`src/rtl/encoder4to2_arb_pkg.sv`:
```
// Shared constants and FSM state encoding for the 4-to-2 arbitrating encoder.
package encoder4to2_arb_pkg;

  localparam int REQ_W = 4;
  localparam int IDX_W = 2;

  typedef enum logic {
    IDLE  = 1'b0,
    GRANT = 1'b1
  } state_t;

endpackage

```
`src/rtl/encoder4to2_pick.sv`:
```
// Combinational selector: highest set index (mode 0) or first set index at or
// after start, wrapping (mode 1). Also flags whether more than one bit is set.
module encoder4to2_pick
  import encoder4to2_arb_pkg::*;
(
  input  logic [REQ_W-1:0] vec,
  input  logic [IDX_W-1:0] start,
  input  logic             mode,
  output logic [IDX_W-1:0] idx,
  output logic             multi,
  output logic             any
);

  logic [IDX_W-1:0] j;
  logic             found;

  // NOTE: every variable gets a default before any branch, so no latch is inferred.
  always_comb begin
    idx   = '0;
    j     = '0;
    found = 1'b0;
    if (!mode) begin
      // Ascending scan: the last set bit seen is the highest one.
      for (int i = 0; i < REQ_W; i++) begin
        if (vec[i]) idx = IDX_W'(i);
      end
    end else begin
      for (int k = 0; k < REQ_W; k++) begin
        j = start + IDX_W'(k);
        if (!found && vec[j]) begin
          idx   = j;
          found = 1'b1;
        end
      end
    end
  end

  assign any   = |vec;
  assign multi = ($countones(vec) > 1);

endmodule

```
`src/rtl/encoder4to2_arb.sv`:
```
// Sticky-request 4-to-2 encoder with fixed or rotating priority and a
// VALID/ACK handshake; every output comes straight from a register.
module encoder4to2_arb
  import encoder4to2_arb_pkg::*;
#(
  parameter bit RR = 1'b0
) (
  input  logic             clk,
  input  logic             rst,
  input  logic [REQ_W-1:0] REQ,
  input  logic             ACK,
  output logic [IDX_W-1:0] Y,
  output logic             VALID,
  output logic             MULTI,
  output logic [REQ_W-1:0] PENDING
);

  state_t           state, state_d;
  logic [IDX_W-1:0] y_d, last, last_d, start;
  logic             multi_d, accept;
  logic [REQ_W-1:0] clr, pending_d;
  logic [IDX_W-1:0] pick_idx;
  logic             pick_multi, pick_any;

  assign VALID  = (state == GRANT);
  assign accept = VALID & ACK;

  always_comb begin
    clr = '0;
    if (accept) clr[Y] = 1'b1;
  end

  // A new request on the bit being cleared keeps it set.
  assign pending_d = (PENDING & ~clr) | REQ;

  // Rotation resumes after the index being accepted this very edge.
  assign start = accept ? Y + 1'b1 : last + 1'b1;

  encoder4to2_pick u_pick (
    .vec   (pending_d),
    .start (start),
    .mode  (RR),
    .idx   (pick_idx),
    .multi (pick_multi),
    .any   (pick_any)
  );

  always_comb begin
    state_d = state;
    y_d     = Y;
    multi_d = MULTI;
    last_d  = accept ? Y : last;
    case (state)
      IDLE: begin
        if (pick_any) begin
          state_d = GRANT;
          y_d     = pick_idx;
          multi_d = pick_multi;
        end
      end
      GRANT: begin
        if (ACK) begin
          if (pick_any) begin
            y_d     = pick_idx;
            multi_d = pick_multi;
          end else begin
            state_d = IDLE;
            multi_d = 1'b0;
          end
        end
      end
      default: state_d = IDLE;
    endcase
  end

  // NOTE: sequential state uses non-blocking assignments only.
  always_ff @(posedge clk or posedge rst) begin
    if (rst) begin
      state   <= IDLE;
      Y       <= '0;
      MULTI   <= 1'b0;
      PENDING <= '0;
      last    <= '1;
    end else begin
      state   <= state_d;
      Y       <= y_d;
      MULTI   <= multi_d;
      PENDING <= pending_d;
      last    <= last_d;
    end
  end

endmodule

```
`config.mk`:
```
export PLATFORM = asap7
export DESIGN_NAME = encoder4to2_arb
export DESIGN_NICKNAME = d
export VERILOG_FILES = /design/src/rtl/encoder4to2_arb_pkg.sv /design/src/rtl/encoder4to2_pick.sv /design/src/rtl/encoder4to2_arb.sv
export SDC_FILE = /design/constraint.sdc
export NUM_CORES = 1
export LEC_CHECK = 0
export ABC_AREA = 1
export BUFFER_PORTS_ARGS = -buffer_cell BUFx2_ASAP7_75t_R
export CAP_MARGIN = 0
export CORE_ASPECT_RATIO = 0.8
export CORE_MARGIN = 1.5
export CORE_UTILIZATION = 45
export CORNER = TC
export CTS_CLUSTER_DIAMETER = 50
export DETAILED_ROUTE_END_ITERATION = 10
export HOLD_SLACK_MARGIN = 10.0
export PLACE_DENSITY = 0.66
export REMOVE_ABC_BUFFERS = 1
export SYNTH_ARGS = -nofsm -noshare
export SYNTH_HDL_FRONTEND = slang
export SYNTH_HIERARCHICAL = 1
export SYNTH_MINIMUM_KEEP_SIZE = 0
export SYNTH_SLANG_ARGS = --single-unit
```
`constraint.sdc`:
```
# times in ps, capacitances in fF
create_clock -name clk -period 430 [get_ports clk]
set_input_delay 43 -clock clk [delete_from_list [all_inputs] [get_ports clk]]
set_output_delay 43 -clock clk [all_outputs]
set_load 5 [all_outputs]
```
### Yosys cells after proc, flatten, opt, wreduce, memory -nomap -nowiden

Cells that the tools add are included.

| cells by class | value |
|---|---|
| reductions and logical operators | 3 |
| mux-type cells | 16 |
| bitwise gates (word level) | 5 |
| add/subtract/negate cells | 3 |
| order comparisons | 3 |
| equality and inequality tests | 2 |

Operator list:

| kind | count |
|---|---|
| adder 32 bit | 1 |
| > comparator 32 x 2 -> 1 bit (second input constant) | 1 |
| 2-to-1 mux 2 bit | 4 |
| 2-to-1 mux 1 bit | 7 |
| adder 1 x 1 -> 2 bit | 2 |
| bitwise AND 4 bit | 1 |
| 2-to-1 mux 4 bit | 1 |
| != test 2 bit (second input constant) | 2 |
| inverter 4 bit | 1 |
| OR 4 bit | 1 |
| one-hot mux 1 bit (2 select lines) | 2 |
| one-hot mux 2 bit (2 select lines) | 1 |
| OR reduction 4 bit | 1 |
| < comparator 2 x 3 -> 1 bit (second input constant) | 1 |
| demux 1 bit (select 2 bit) | 1 |
| greater-or-equal comparator 2 x 1 -> 1 bit (second input constant) | 1 |
| AND reduction 2 bit | 1 |
| bitwise AND 1 bit | 1 |
| logical AND 1 bit | 1 |
| inverter 1 bit | 1 |

| word-level totals | value |
|---|---|
| logic and storage cells | 36 |
| register bits | 8 |
| bits of input ports | 7 |
| output and inout bits | 8 |

### Logic depth before layout (Yosys ltp)

Gate-level depths: netlist of the first run.

| logic depth | value |
|---|---|
| word-level depth | 14 |
| gate-level depth with buffers | 14 |
| gate-level depth less buffers | 13 |

### Modules after synthesis

The synthesis of the first run kept the hierarchy.

By module, submodules not included:

| module | cells an instance | instances | seq. area each (sq um) | area an instance (sq um) |
|---|---|---|---|---|
| encoder4to2_arb | 55 | 1 | 3.791 | 7.727 |
| encoder4to2_pick | 72 | 1 | 0.000 | 7.057 |

### Worst setup path before layout of the first run

Ideal clock, no wire load.

| timing path | value |
|---|---|
| path kind | register to register |
| from | register Y[0] |
| to | register Y[1] |
| arrival | 304.9 ps |
| data required time | 411.0 ps |
| period minus slack after synthesis | 323.9 ps |
| library setup time | 19.0 ps |
| path slack | 106.1 ps |
| stages on the path, launching flop included | 10 |
| path buffers | 1 |
| path through | DFFASRHQNx1 -> INVx1 -> AND3x1 -> OAI21x1 -> BUFx2 -> OR2x2 -> OR3x1 -> OAI21x1 -> AND2x2 -> AO21x1 |

| between the ends | value |
|---|---|
| elaborated cells between the ends (all ways) | 15 |
| those cells by class | 2 x order compare; 8 x mux; 3 x bitwise; 2 x reduce/logical |

RTL lines:

| element | RTL line | RTL |
|---|---|---|
| start: declaration | encoder4to2_arb.sv:12 | `output logic [IDX_W-1:0] Y,` |
| start signal: assignment | encoder4to2_arb.sv:86 | `Y <= y_d;` |
| < comparator 2 x 3 -> 1 bit (implied by the code) or greater-or-equal comparator 2 x 1 -> 1 bit (tied branches) | encoder4to2_arb.sv:30 | `if (accept) clr[Y] = 1'b1;` |
| logical AND 1 bit (implied by the code) | encoder4to2_arb.sv:30 |  |
| 2-to-1 mux 1 bit (implied by the code) | encoder4to2_arb.sv:30 |  |
| demux 1 bit (select 2 bit) (*) | encoder4to2_arb.sv:30 |  |
| 2-to-1 mux 4 bit (*) | encoder4to2_arb.sv:30 |  |
| inverter 4 bit (*) | encoder4to2_arb.sv:34 | `assign pending_d = (PENDING & ~clr) \| REQ;` |
| bitwise AND 4 bit (*) | encoder4to2_arb.sv:34 |  |
| OR 4 bit (*) | encoder4to2_arb.sv:34 |  |
| via pending_d[3] | encoder4to2_arb.sv:21 | `logic [REQ_W-1:0] clr, pending_d;` |
| OR reduction 4 bit (*) | encoder4to2_pick.sv:38 | `assign any = \|vec;` |
| via pick_any | encoder4to2_arb.sv:23 | `logic pick_multi, pick_any;` |
| 2-to-1 mux 2 bit (*) | encoder4to2_arb.sv:55, encoder4to2_arb.sv:63 |  |
| 2-to-1 mux 2 bit | encoder4to2_arb.sv:62 | `if (ACK) begin` |
| one-hot mux 2 bit (2 select lines) (*) | encoder4to2_arb.sv:53 | `case (state)` |

The timed path passes the listed nets; every way through them passes the cells marked *. The select of a mux whose other input is x is not followed.
A chain may end at the register's enable or synchronous reset.

### Worst setup path in the final report of the first run

| timing path | value |
|---|---|
| from | register state (netlist: VALID) |
| to | register Y[0] |

| between the ends | value |
|---|---|
| elaborated cells between the ends (all ways) | 14 |
| those cells by class | 1 x eq/ne; 7 x mux; 5 x bitwise; 1 x reduce/logical |

RTL lines:

| element | RTL line | RTL |
|---|---|---|
| start: declaration | encoder4to2_arb.sv:18 | `state_t state, state_d;` |
| start signal: assignment | encoder4to2_arb.sv:85 | `state <= state_d;` |
| bitwise AND 1 bit (*) | encoder4to2_arb.sv:26 | `assign accept = VALID & ACK;` |
| 2-to-1 mux 4 bit (*) | encoder4to2_arb.sv:30 |  |
| inverter 4 bit (*) | encoder4to2_arb.sv:34 |  |
| bitwise AND 4 bit (*) | encoder4to2_arb.sv:34 |  |
| OR 4 bit (*) | encoder4to2_arb.sv:34 |  |
| via pending_d[3] | encoder4to2_arb.sv:21 |  |
| OR reduction 4 bit (*) | encoder4to2_pick.sv:38 |  |
| via pick_any | encoder4to2_arb.sv:23 |  |
| 2-to-1 mux 2 bit (*) | encoder4to2_arb.sv:55, encoder4to2_arb.sv:63 |  |
| 2-to-1 mux 2 bit | encoder4to2_arb.sv:62 |  |
| one-hot mux 2 bit (2 select lines) (*) | encoder4to2_arb.sv:53 |  |

Marks and branches as above.

==> impl_metrics.csv, run 1 <==
group,metric,value,unit
clocking,cts_max_path_buffers,2,
synthesis,synthTopCellsByArea,"DFFASRHQNx1 26%, NAND2x1 17%, OAI21x1 12%",
worst_setup_path,critical_path.max_fanout,8,
synthesis,synth_most_common_cell,"NAND2x1",
floorplanning,dieArea,76.4,um^2
placement,detailed_place_hpwl,211,um
synthesis,ys_types,26,
worst_setup_path,rr_endpoint,"Y[0]",
synthesis,yosysTopAreaCell,"DFFASRHQNx1",
floorplanning,num_rows,18,
cells_and_area,final_core_util,54.8,%
clocking,postCtsSetupBuffers,0,
worst_setup_path,arrival,339,ps
sta,hold_viol_final,0,
clocking,post_cts_resized,0,
route,finalWirelength,240,um
sta,grt_setup_unrepaired,"false",
sta,fin_crit,318,ps
power,power_density,8670,nW/um^2
outcome,outcome,"complete, no violations",
floorplanning,pin_count,15,
cells_and_area,antenna_cells,0,
floorplanning,fp.dieH,8.13,um
worst_setup_path,worstPathRequired,451,ps
sta,min_period_over_period,73.9,%
power,vdd_drop_max,0.00158,V
job,drv_cap,0,
worst_hold_path,min_path_type,"in -> async",
synthesis,postSynth.asyncResetShare,100,%
worst_setup_path,startpoint_type,"flop",
sta,layout_setup_ws,112,ps
synthesis,netlist_area,14.8,um^2
synthesis,avgSynthCellArea,0.116,um^2
placement,placedCellCount,184,
route,drt-initial-drc-count,5,
route,post_drt_via_cell_ratio,5.30,
placement,postPlaceCellArea,16.8,um^2
power,total_power,0.147,mW
clocking,clk_latency,38,ps
cells_and_area,design_area,17.0,um^2
route,route.detailed.drc,0,
synthesis,ys_warn_count,33,
sta,setup_viol,0,
power,p_leak,11.3,nW
worst_setup_path,cp-endpoint,"Y[0]",
worst_setup_path,critPathKind,"reg -> reg",
sta,skew,2.13,ps
clocking,cts_tree,"built",
placement,port_buffers,14,
synthesis,synthCells,127,
sta,fin_hold_ws,21.2,ps
clocking,cts_hold_buffers,0,
floorplanning,die_w,9.41,um
sta,setup-tns-final,0,ps
cells_and_area,syn_to_final_growth,14.8,%
route,drt_pass1_iterations,2,
worst_setup_path,r2r_cells,9,
sta,timing.slew.headroom,72.0,%
floorplanning,core,31.0,um^2
cells_and_area,finalNonFillerCells,187,
route,final_antenna_net_count,0,
synthesis,synthFlopType,"DFFASRHQNx1",
global_routing,grt_max_degree,15,
synthesis,ys_ff_latch,10,
global_routing,grt_pass1_vias,965,
synthesis,synth_top_area_share,25.6,%
cells_and_area,nFillCells,178,
route,wire_per_inst,1.28,um
clocking,cts_root_buffer,"BUFx2",
global_routing,grt_overflow,0,
cells_and_area,drive_gt1_share,19.9,%
global_routing,grt_first_pass_wirelength,425,um
cells_and_area,multi_input_area,9.13,um^2
placement,post-place-ws,116,ps
route,vias,991,
cells_and_area,seq_area,3.79,um^2
worst_setup_path,rrSetupSlack,112,ps
worst_setup_path,startpoint,"VALID",
worst_setup_path,end_kind,"flop",
sta,slew_violations,0,
sta,tightest_slew,89.7,ps
placement,gp_congestion,0.465,
clocking,htree_levels,1,
clocking,numClockSinks,10,
floorplanning,floorplan.initialDensity,47.7,%
worst_setup_path,rr_startpoint,"VALID",
global_routing,grt_util_all_layers,4.29,%
clocking,clk_pin_slew,17,ps
synthesis,synth_seq_area_share,25.6,%
synthesis,yosys-top-cells-count,"28 x NAND2x1, 20 x INVx1, 15 x NOR2x1, 15 x OAI21x1, 10 x DFFASRHQNx1",
cells_and_area,num-nets-final,160,
sta,fmax,3150,MHz
clocking,numCtsBuffers,3,
## how the worst min path moves through the flow
stage / startpoint / slack (ps) / depth (start not counted) / end
CTS: rst / 22 / 2 / Y[0]
global route: rst / 23 / 2 / MULTI
detailed placement: MULTI / 57 / 1 / MULTI
global placement: MULTI / 57 / 1 / MULTI
floorplan: rst / 44 / 1 / MULTI
finish: rst / 21 / 2 / MULTI
## cell families after synthesis
| group | share of synthesized area [%] |
|---|---|
| AO/OA/AOI/OAI | 19.3 |
| other | 0.592 |
| flip-flops | 25.6 |
| adder cells (fa/ha/maj) | 0.888 |
| AND/OR/NAND/NOR | 38.1 |
| XOR/XNOR | 3.45 |
| buffers and inverters | 12.0 |
## layer usage
layer	track usage, %	routed length [um]	vias up
M7	0	0	-
M6	0	0	0
M5	1.49	11	0
M4	1.66	19	10
M3	7.75	105	42
M2	10.1	103	520
M1	-	-	419
## cells in the final DEF (no fill, tap or decap), types with 4 or more instances in the layout
master       count
BUFx2           17
DFFASRHQNx1     10
AND2x2           4
AO21x1           6
OAI21x1         15
TIEHIx1         10
NOR2x1          15
NAND2x1         28
INVx1           20
AOI21x1          5
## critical path: stages, from the launching register on
cell	delay, ps
DFFASRHQNx1	57
BUFx3	33
NOR2x1	23
AND3x1	30
OAI21x1	27
OR2x2	37
OR3x1	37
OAI21x1	15
AND2x2	24
AO21x1	15
## layout make-up
| class | count | area share, % |
|---|---|---|
| Inverter | 23 | 6.79 |
| Sequential cell | 10 | 22.3 |
| Tie cell | 12 | 3.09 |
| Timing Repair Buffer | 15 | 6.53 |
| Tap cell | 36 | 6.19 |
| Multi-Input combinational cell | 88 | 53.8 |
| Clock buffer | 3 | 1.29 |
## power breakdown
group          internal [mW]  switching, mW
registers             0.0306        0.00380
clock network        0.00716        0.00812
logic                 0.0328         0.0648
total                 0.0705         0.0767
## state kept, by name, summed over array words and instances (netlist names)
| name | count |
|---|---|
| PENDING | 4 |
| Y | 2 |
| last | 2 |
| MULTI | 1 |
| VALID | 1 |
No activity file was read; power rests on OpenSTA's default activity.
==> run 2: changes to the inputs <==
- PLACE_DENSITY: 0.66 -> 0.69
- clock period: 430 -> 290 ps (I/O delays scaled with it)
==> run 2 against run 1 <==
Sequential power is 43% higher. Worst setup slack worse by 95 ps. Utilization is 2.2 points higher. Clock power is 52% higher. Flip-flop and latch count stayed put. Count of clock-buffer cells in the layout stayed put. Final cell count is 4.3% higher. Combinational power is 58% higher. Die area stayed put. Global-route usage is 0.32 points higher. Critical path type unchanged. Critical endpoint unchanged. Largest cell class unchanged. Highest routed layer unchanged.
==> impl_metrics.csv, run 2 (synthesis gave the netlist of run 1 again) <==
group,metric,value,unit
sta,layout_setup_ws,17.7,ps
worst_setup_path,rrSetupSlack,18,ps
clocking,clk_latency,39,ps
power,p_leak,12.3,nW
cells_and_area,largest-register,"PENDING",
clocking,cts_root_buffer,"BUFx2",
sta,slew_violations,0,
floorplanning,core,31.0,um^2
global_routing,grt_max_degree,15,
cells_and_area,multi_input_area,9.13,um^2
sta,hold_viol_final,0,
clocking,cts_max_path_buffers,2,
cells_and_area,nFillCells,174,
sta,min_period_over_period,93.9,%
placement,detailed_place_hpwl,226,um
worst_setup_path,startpoint,"Y[1]",
sta,timing.slew.headroom,70.8,%
sta,fmax,3670,MHz
power,total_power,0.226,mW
sta,fin_crit,272,ps
clocking,postCtsSetupBuffers,0,
worst_setup_path,worstPathRequired,313,ps
clocking,clk_pin_slew,18,ps
sta,skew,2.30,ps
worst_hold_path,min_path_type,"in -> async",
floorplanning,floorplan.initialDensity,47.7,%
worst_setup_path,crit_path_frequent_cell,"OAI21x1",
cells_and_area,final_common_cell,"NAND2x1",
worst_setup_path,arrival,296,ps
cells_and_area,seq_area,3.79,um^2
floorplanning,fp.dieH,8.13,um
cells_and_area,reg.largest.list,"PENDING: 4 flops, Y: 2 flops, last: 2 flops",
clocking,numClockSinks,10,
clocking,htree_levels,1,
sta,tightest_slew,93.5,ps
route,drt_pass1_iterations,3,
sta,grt_setup_unrepaired,"false",
worst_setup_path,r2r_cells,8,
sta,setup_viol,0,
floorplanning,num_rows,18,
worst_setup_path,end_kind,"flop",
placement,port_buffers,14,
floorplanning,dieArea,76.4,um^2
worst_setup_path,crit_slowest_cell,"DFFASRHQNx1",
sta,fin_hold_ws,24.0,ps
cells_and_area,antenna_cells,0,
route,route.detailed.drc,0,
cells_and_area,largest_reg_flops,4,
floorplanning,pin_count,15,
clocking,cts_tree,"built",
route,vias,1049,
worst_setup_path,crit_chain,"INVx1 > AND3x1 > OAI21x1 > OR2x2 > OR3x1 > OAI21x1 > AND2x2 > AO21x1",
power,pwr-share-seq,21.7,%
cells_and_area,syn_to_final_growth,19.4,%
global_routing,grt_first_pass_wirelength,456,um
power,internal_power,0.110,mW
power,switching_power,0.116,mW
worst_setup_path,critPathKind,"reg -> reg",
cells_and_area,final_core_util,57.0,%
route,finalWirelength,261,um
floorplanning,die_w,9.41,um
global_routing,grt_util_all_layers,4.61,%
power,power_density,12800,nW/um^2
power,pwr-share-clk,10.3,%
power,vdd_drop_max,0.00242,V
outcome,outcome,"complete, no violations",
worst_setup_path,critical_path.max_fanout,5,
worst_setup_path,rr_endpoint,"Y[0]",
route,wire_per_inst,1.34,um
route,final_antenna_net_count,0,
global_routing,grt_pass1_vias,1029,
power,switching_share,51.3,%
worst_setup_path,max_stage_delay,63,ps
cells_and_area,drive_gt1_share,23.9,%
worst_setup_path,rr_startpoint,"Y[1]",
clocking,numCtsBuffers,3,
route,post_drt_via_cell_ratio,5.38,
global_routing,grt_overflow,0,
placement,gp_congestion,0.483,
worst_setup_path,startpoint_type,"flop",
clocking,post_cts_resized,0,
placement,post-place-ws,17.9,ps
job,drv_cap,0,
cells_and_area,num-nets-final,168,
power,pwr-share-comb,68.0,%
route,drt-initial-drc-count,2,
cells_and_area,final_cell_mix,"28 x NAND2x1, 20 x INVx1, 18 x BUFx2, 15 x OAI21x1, 15 x NOR2x1",
run 2: what timing repair did:
item | 4_1_cts | 5_1_grt
hold endpoints to repair | 8 | 0
endpoints found under the setup margin | 0 | 0
hold buffers | 1 | 0
run 2: layer usage:
metal  vias to the layer above  GRT usage [%]  wire length [um]
M7                           -              0                 0
M6                           0              0                 0
M5                           0           1.27                 8
M4                           9           1.50                19
M3                          51           9.02               123
M2                         553           10.6               110
M1                         436              -                 -
run 2: layout make-up:
type / count / share of cell area [%]
Multi-Input combinational cell: 88 / 51.7
Clock buffer: 3 / 1.24
Timing Repair Buffer: 23 / 10.2
Sequential cell: 10 / 21.5
Tap cell: 36 / 5.95
Tie cell: 12 / 2.97
Inverter: 23 / 6.52
run 2: power groups by stage:
stage / Sequential (mW) / Clock, mW / Combinational [mW]
6_report: 0.0491 / 0.0233 / 0.154
5_1_grt: 0.0495 / 0.0245 / 0.162
4_1_cts: 0.0492 / 0.0232 / 0.154
3_5_place_dp: 0.0501 / 0 / 0.154
3_3_place_gp: 0.0499 / 0 / 0.153
2_1_floorplan: 0.0511 / 0 / 0.128
run 2: how the worst max path moves through the flow:
stage | endpoint | cells past startpoint
after global routing | Y[0] | 8
after detailed placement | Y[0] | 8
final | Y[0] | 8
after floorplan | MULTI | 9
after CTS | Y[0] | 8
after global placement | Y[1] | 8
run 2: through the flow:
stage | area, um^2 | TNS, ps | instances
after global placement | 17.4 | 0 | 191
final | 17.7 | 0 | 195
after floorplan | 14.6 | -110 | 133
after global routing | 17.7 | 0 | 195
after detailed placement | 17.4 | 0 | 191
after CTS | 17.7 | 0 | 195
run 2: worst max-delay path: cells and delay by family, from the launching register on:
kind | cells | cell delay [ps]
buffers and inverters | 1 | 29
AND/OR/NAND/NOR | 4 | 121
AO/OA/AOI/OAI | 3 | 43
flip-flops | 1 | 63
==> run 3: changes to the inputs <==
- PLACE_DENSITY: 0.69 -> 0.66
- clock period: 290 -> 347 ps (I/O delays scaled with it)
==> run 3 against run 2 <==
Cell area decreased by 1.9%. Sequential share of layout area increased by 0.42 points. Utilization decreased by 1.1 points. First-iteration DRC count increased to 3.5 times the previous value. Flip-flop and latch count unchanged. Total power decreased by 14%. Non-clock buffer count decreased by 6. Sequential power decreased by 13%. Register-to-register slack improved by 39 ps. Worst hold slack got worse by 14 ps. Critical path depth unchanged. Critical path type unchanged. Critical endpoint unchanged. Largest cell class unchanged. Largest power group unchanged.
==> impl_metrics.csv, run 3 (synthesis gave the netlist of run 1 again) <==
group,metric,value,unit
cells_and_area,antenna_cells,0,
global_routing,grt_util_all_layers,4.23,%
power,total_power,0.195,mW
floorplanning,dieArea,76.4,um^2
worst_setup_path,crit_slowest_cell,"DFFASRHQNx1",
floorplanning,core,31.0,um^2
route,vias,1049,
cells_and_area,largest-register,"PENDING",
clocking,postCtsSetupBuffers,0,
power,pwr-share-comb,62.6,%
cells_and_area,final_common_cell,"NAND2x1",
worst_setup_path,critPathKind,"reg -> reg",
worst_setup_path,worstPathRequired,373,ps
route,drt-initial-drc-count,7,
worst_hold_path,min_path_type,"in -> async",
clocking,numCtsBuffers,3,
floorplanning,num_rows,18,
sta,fin_crit,291,ps
clocking,numClockSinks,10,
placement,detailed_place_hpwl,225,um
cells_and_area,largest_reg_flops,4,
route,final_antenna_net_count,0,
clocking,cts_hold_buffers,0,
outcome,outcome,"complete, no violations",
cells_and_area,final_cell_mix,"28 x NAND2x1, 20 x INVx1, 17 x BUFx2, 15 x OAI21x1, 15 x NOR2x1",
cells_and_area,reg.largest.list,"PENDING: 4 flops, Y: 2 flops, last: 2 flops",
cells_and_area,num-nets-final,162,
clocking,cts_root_buffer,"BUFx2",
clocking,cts_max_path_buffers,2,
sta,timing.slew.headroom,71.1,%
sta,setup_viol,0,
job,drv_cap,0,
sta,slew_violations,0,
sta,fmax,3440,MHz
route,route.detailed.drc,0,
power,pwr-share-seq,21.8,%
clocking,cts_tree,"built",
sta,skew,3.47,ps
floorplanning,fp.dieH,8.13,um
worst_setup_path,crit_path_frequent_cell,"OAI21x1",
clocking,clk_latency,40,ps
clocking,post_cts_resized,0,
route,finalWirelength,254,um
power,vdd_drop_max,0.00214,V
power,internal_power,0.0979,mW
placement,gp_congestion,0.471,
worst_setup_path,crit_chain,"INVx1 > AND3x1 > OAI21x1 > OR2x2 > OR3x1 > OAI21x1 > AND2x2 > AO21x1",
power,pwr-share-clk,15.5,%
worst_setup_path,arrival,317,ps
power,p_leak,11.9,nW
sta,setup-tns-final,0,ps
worst_setup_path,worst-path-buf-inv,1,
power,switching_share,49.9,%
power,power_density,11300,nW/um^2
sta,grt_setup_unrepaired,"false",
worst_setup_path,critical_path.max_fanout,4,
global_routing,grt_first_pass_wirelength,424,um
cells_and_area,syn_to_final_growth,17.2,%
global_routing,grt_max_degree,15,
worst_setup_path,startpoint_type,"flop",
power,switching_power,0.0976,mW
route,drt_pass1_iterations,2,
clocking,htree_levels,1,
sta,hold_viol_final,0,
worst_setup_path,end_kind,"flop",
placement,port_buffers,14,
floorplanning,pin_count,15,
route,wire_per_inst,1.34,um
worst_setup_path,critPathTopFamily,"simple AND/OR/NAND/NOR gates",
global_routing,grt_overflow,0,
global_routing,grt_pass1_vias,959,
worst_setup_path,max_stage_delay,80,ps
cells_and_area,drive_gt1_share,21.4,%
sta,tightest_slew,92.6,ps
sta,min_period_over_period,83.8,%
clocking,clk_pin_slew,21,ps
route,post_drt_via_cell_ratio,5.52,
floorplanning,die_w,9.41,um
floorplanning,floorplan.initialDensity,47.7,%
run 3: cell types whose count changed in the layout (fill, tap and decap cells not counted), sizes merged:
cell / delta
BUF: -5
run 3: area by class of cell:
type | instances | area, um^2
Fill cell | 179 | 13.6
Multi-Input combinational cell | 88 | 9.13
Sequential cell | 10 | 3.79
Timing Repair Buffer | 17 | 1.28
Inverter | 23 | 1.15
Tap cell | 36 | 1.05
Tie cell | 12 | 0.525
Clock buffer | 4 | 0.394
run 3: worst paths after layout:
| check | start | end | slack [ps] | depth (start not counted) |
|---|---|---|---|---|
| setup / recovery | Y[0] | Y[0] | 56 | 8 |
| hold / removal | rst | Y[0] | 10 | 2 |
| setup reg to reg | Y[0] | Y[0] | 56 | 8 |
| hold reg to reg | MULTI | MULTI | 57 | 1 |
| max in group asynchronous | rst | last[0] | 285 | 2 |
| min in group clk | REQ[0] | PENDING[0] | 23 | 3 |
run 3: metal layers:
metal	wire length [um]	global-route usage (%)
M7	0	0
M6	0	0
M5	10	1.27
M4	19	1.50
M3	116	8.08
M2	107	9.73
run 3: worst register-to-register path, stage by stage, from the launching register on:
cell and delay [ps]:
DFFASRHQNx1 80, INVx1 30, AND3x1 33, OAI21x1 13
OR2x2 29, OR3x1 37, OAI21x1 14, AND2x2 25
AO21x1 15
run 3: power by group through the flow:
stage | logic, mW | clock network [mW] | registers [mW]
6_report | 0.122 | 0.0304 | 0.0427
4_1_cts | 0.123 | 0.0306 | 0.0427
3_3_place_gp | 0.122 | 0 | 0.0435
2_1_floorplan | 0.107 | 0 | 0.0427
3_5_place_dp | 0.123 | 0 | 0.0435
5_1_grt | 0.128 | 0.0318 | 0.0429
run 3: stage by stage:
stage / hold WS (ps) / instance area (um^2) / std cells / setup slack, ps / util [%]
floorplan: 35.5 / 14.6 / 133 / 17.9 / -
global placement: 57.0 / 16.9 / 186 / 57.3 / 54.7
detailed placement: 57.9 / 16.9 / 186 / 52.4 / 54.7
CTS: 10.6 / 17.3 / 190 / 56.6 / 55.9
global route: 11.5 / 17.3 / 190 / 46.8 / 55.9
finish: 9.91 / 17.3 / 190 / 56.2 / 55.9
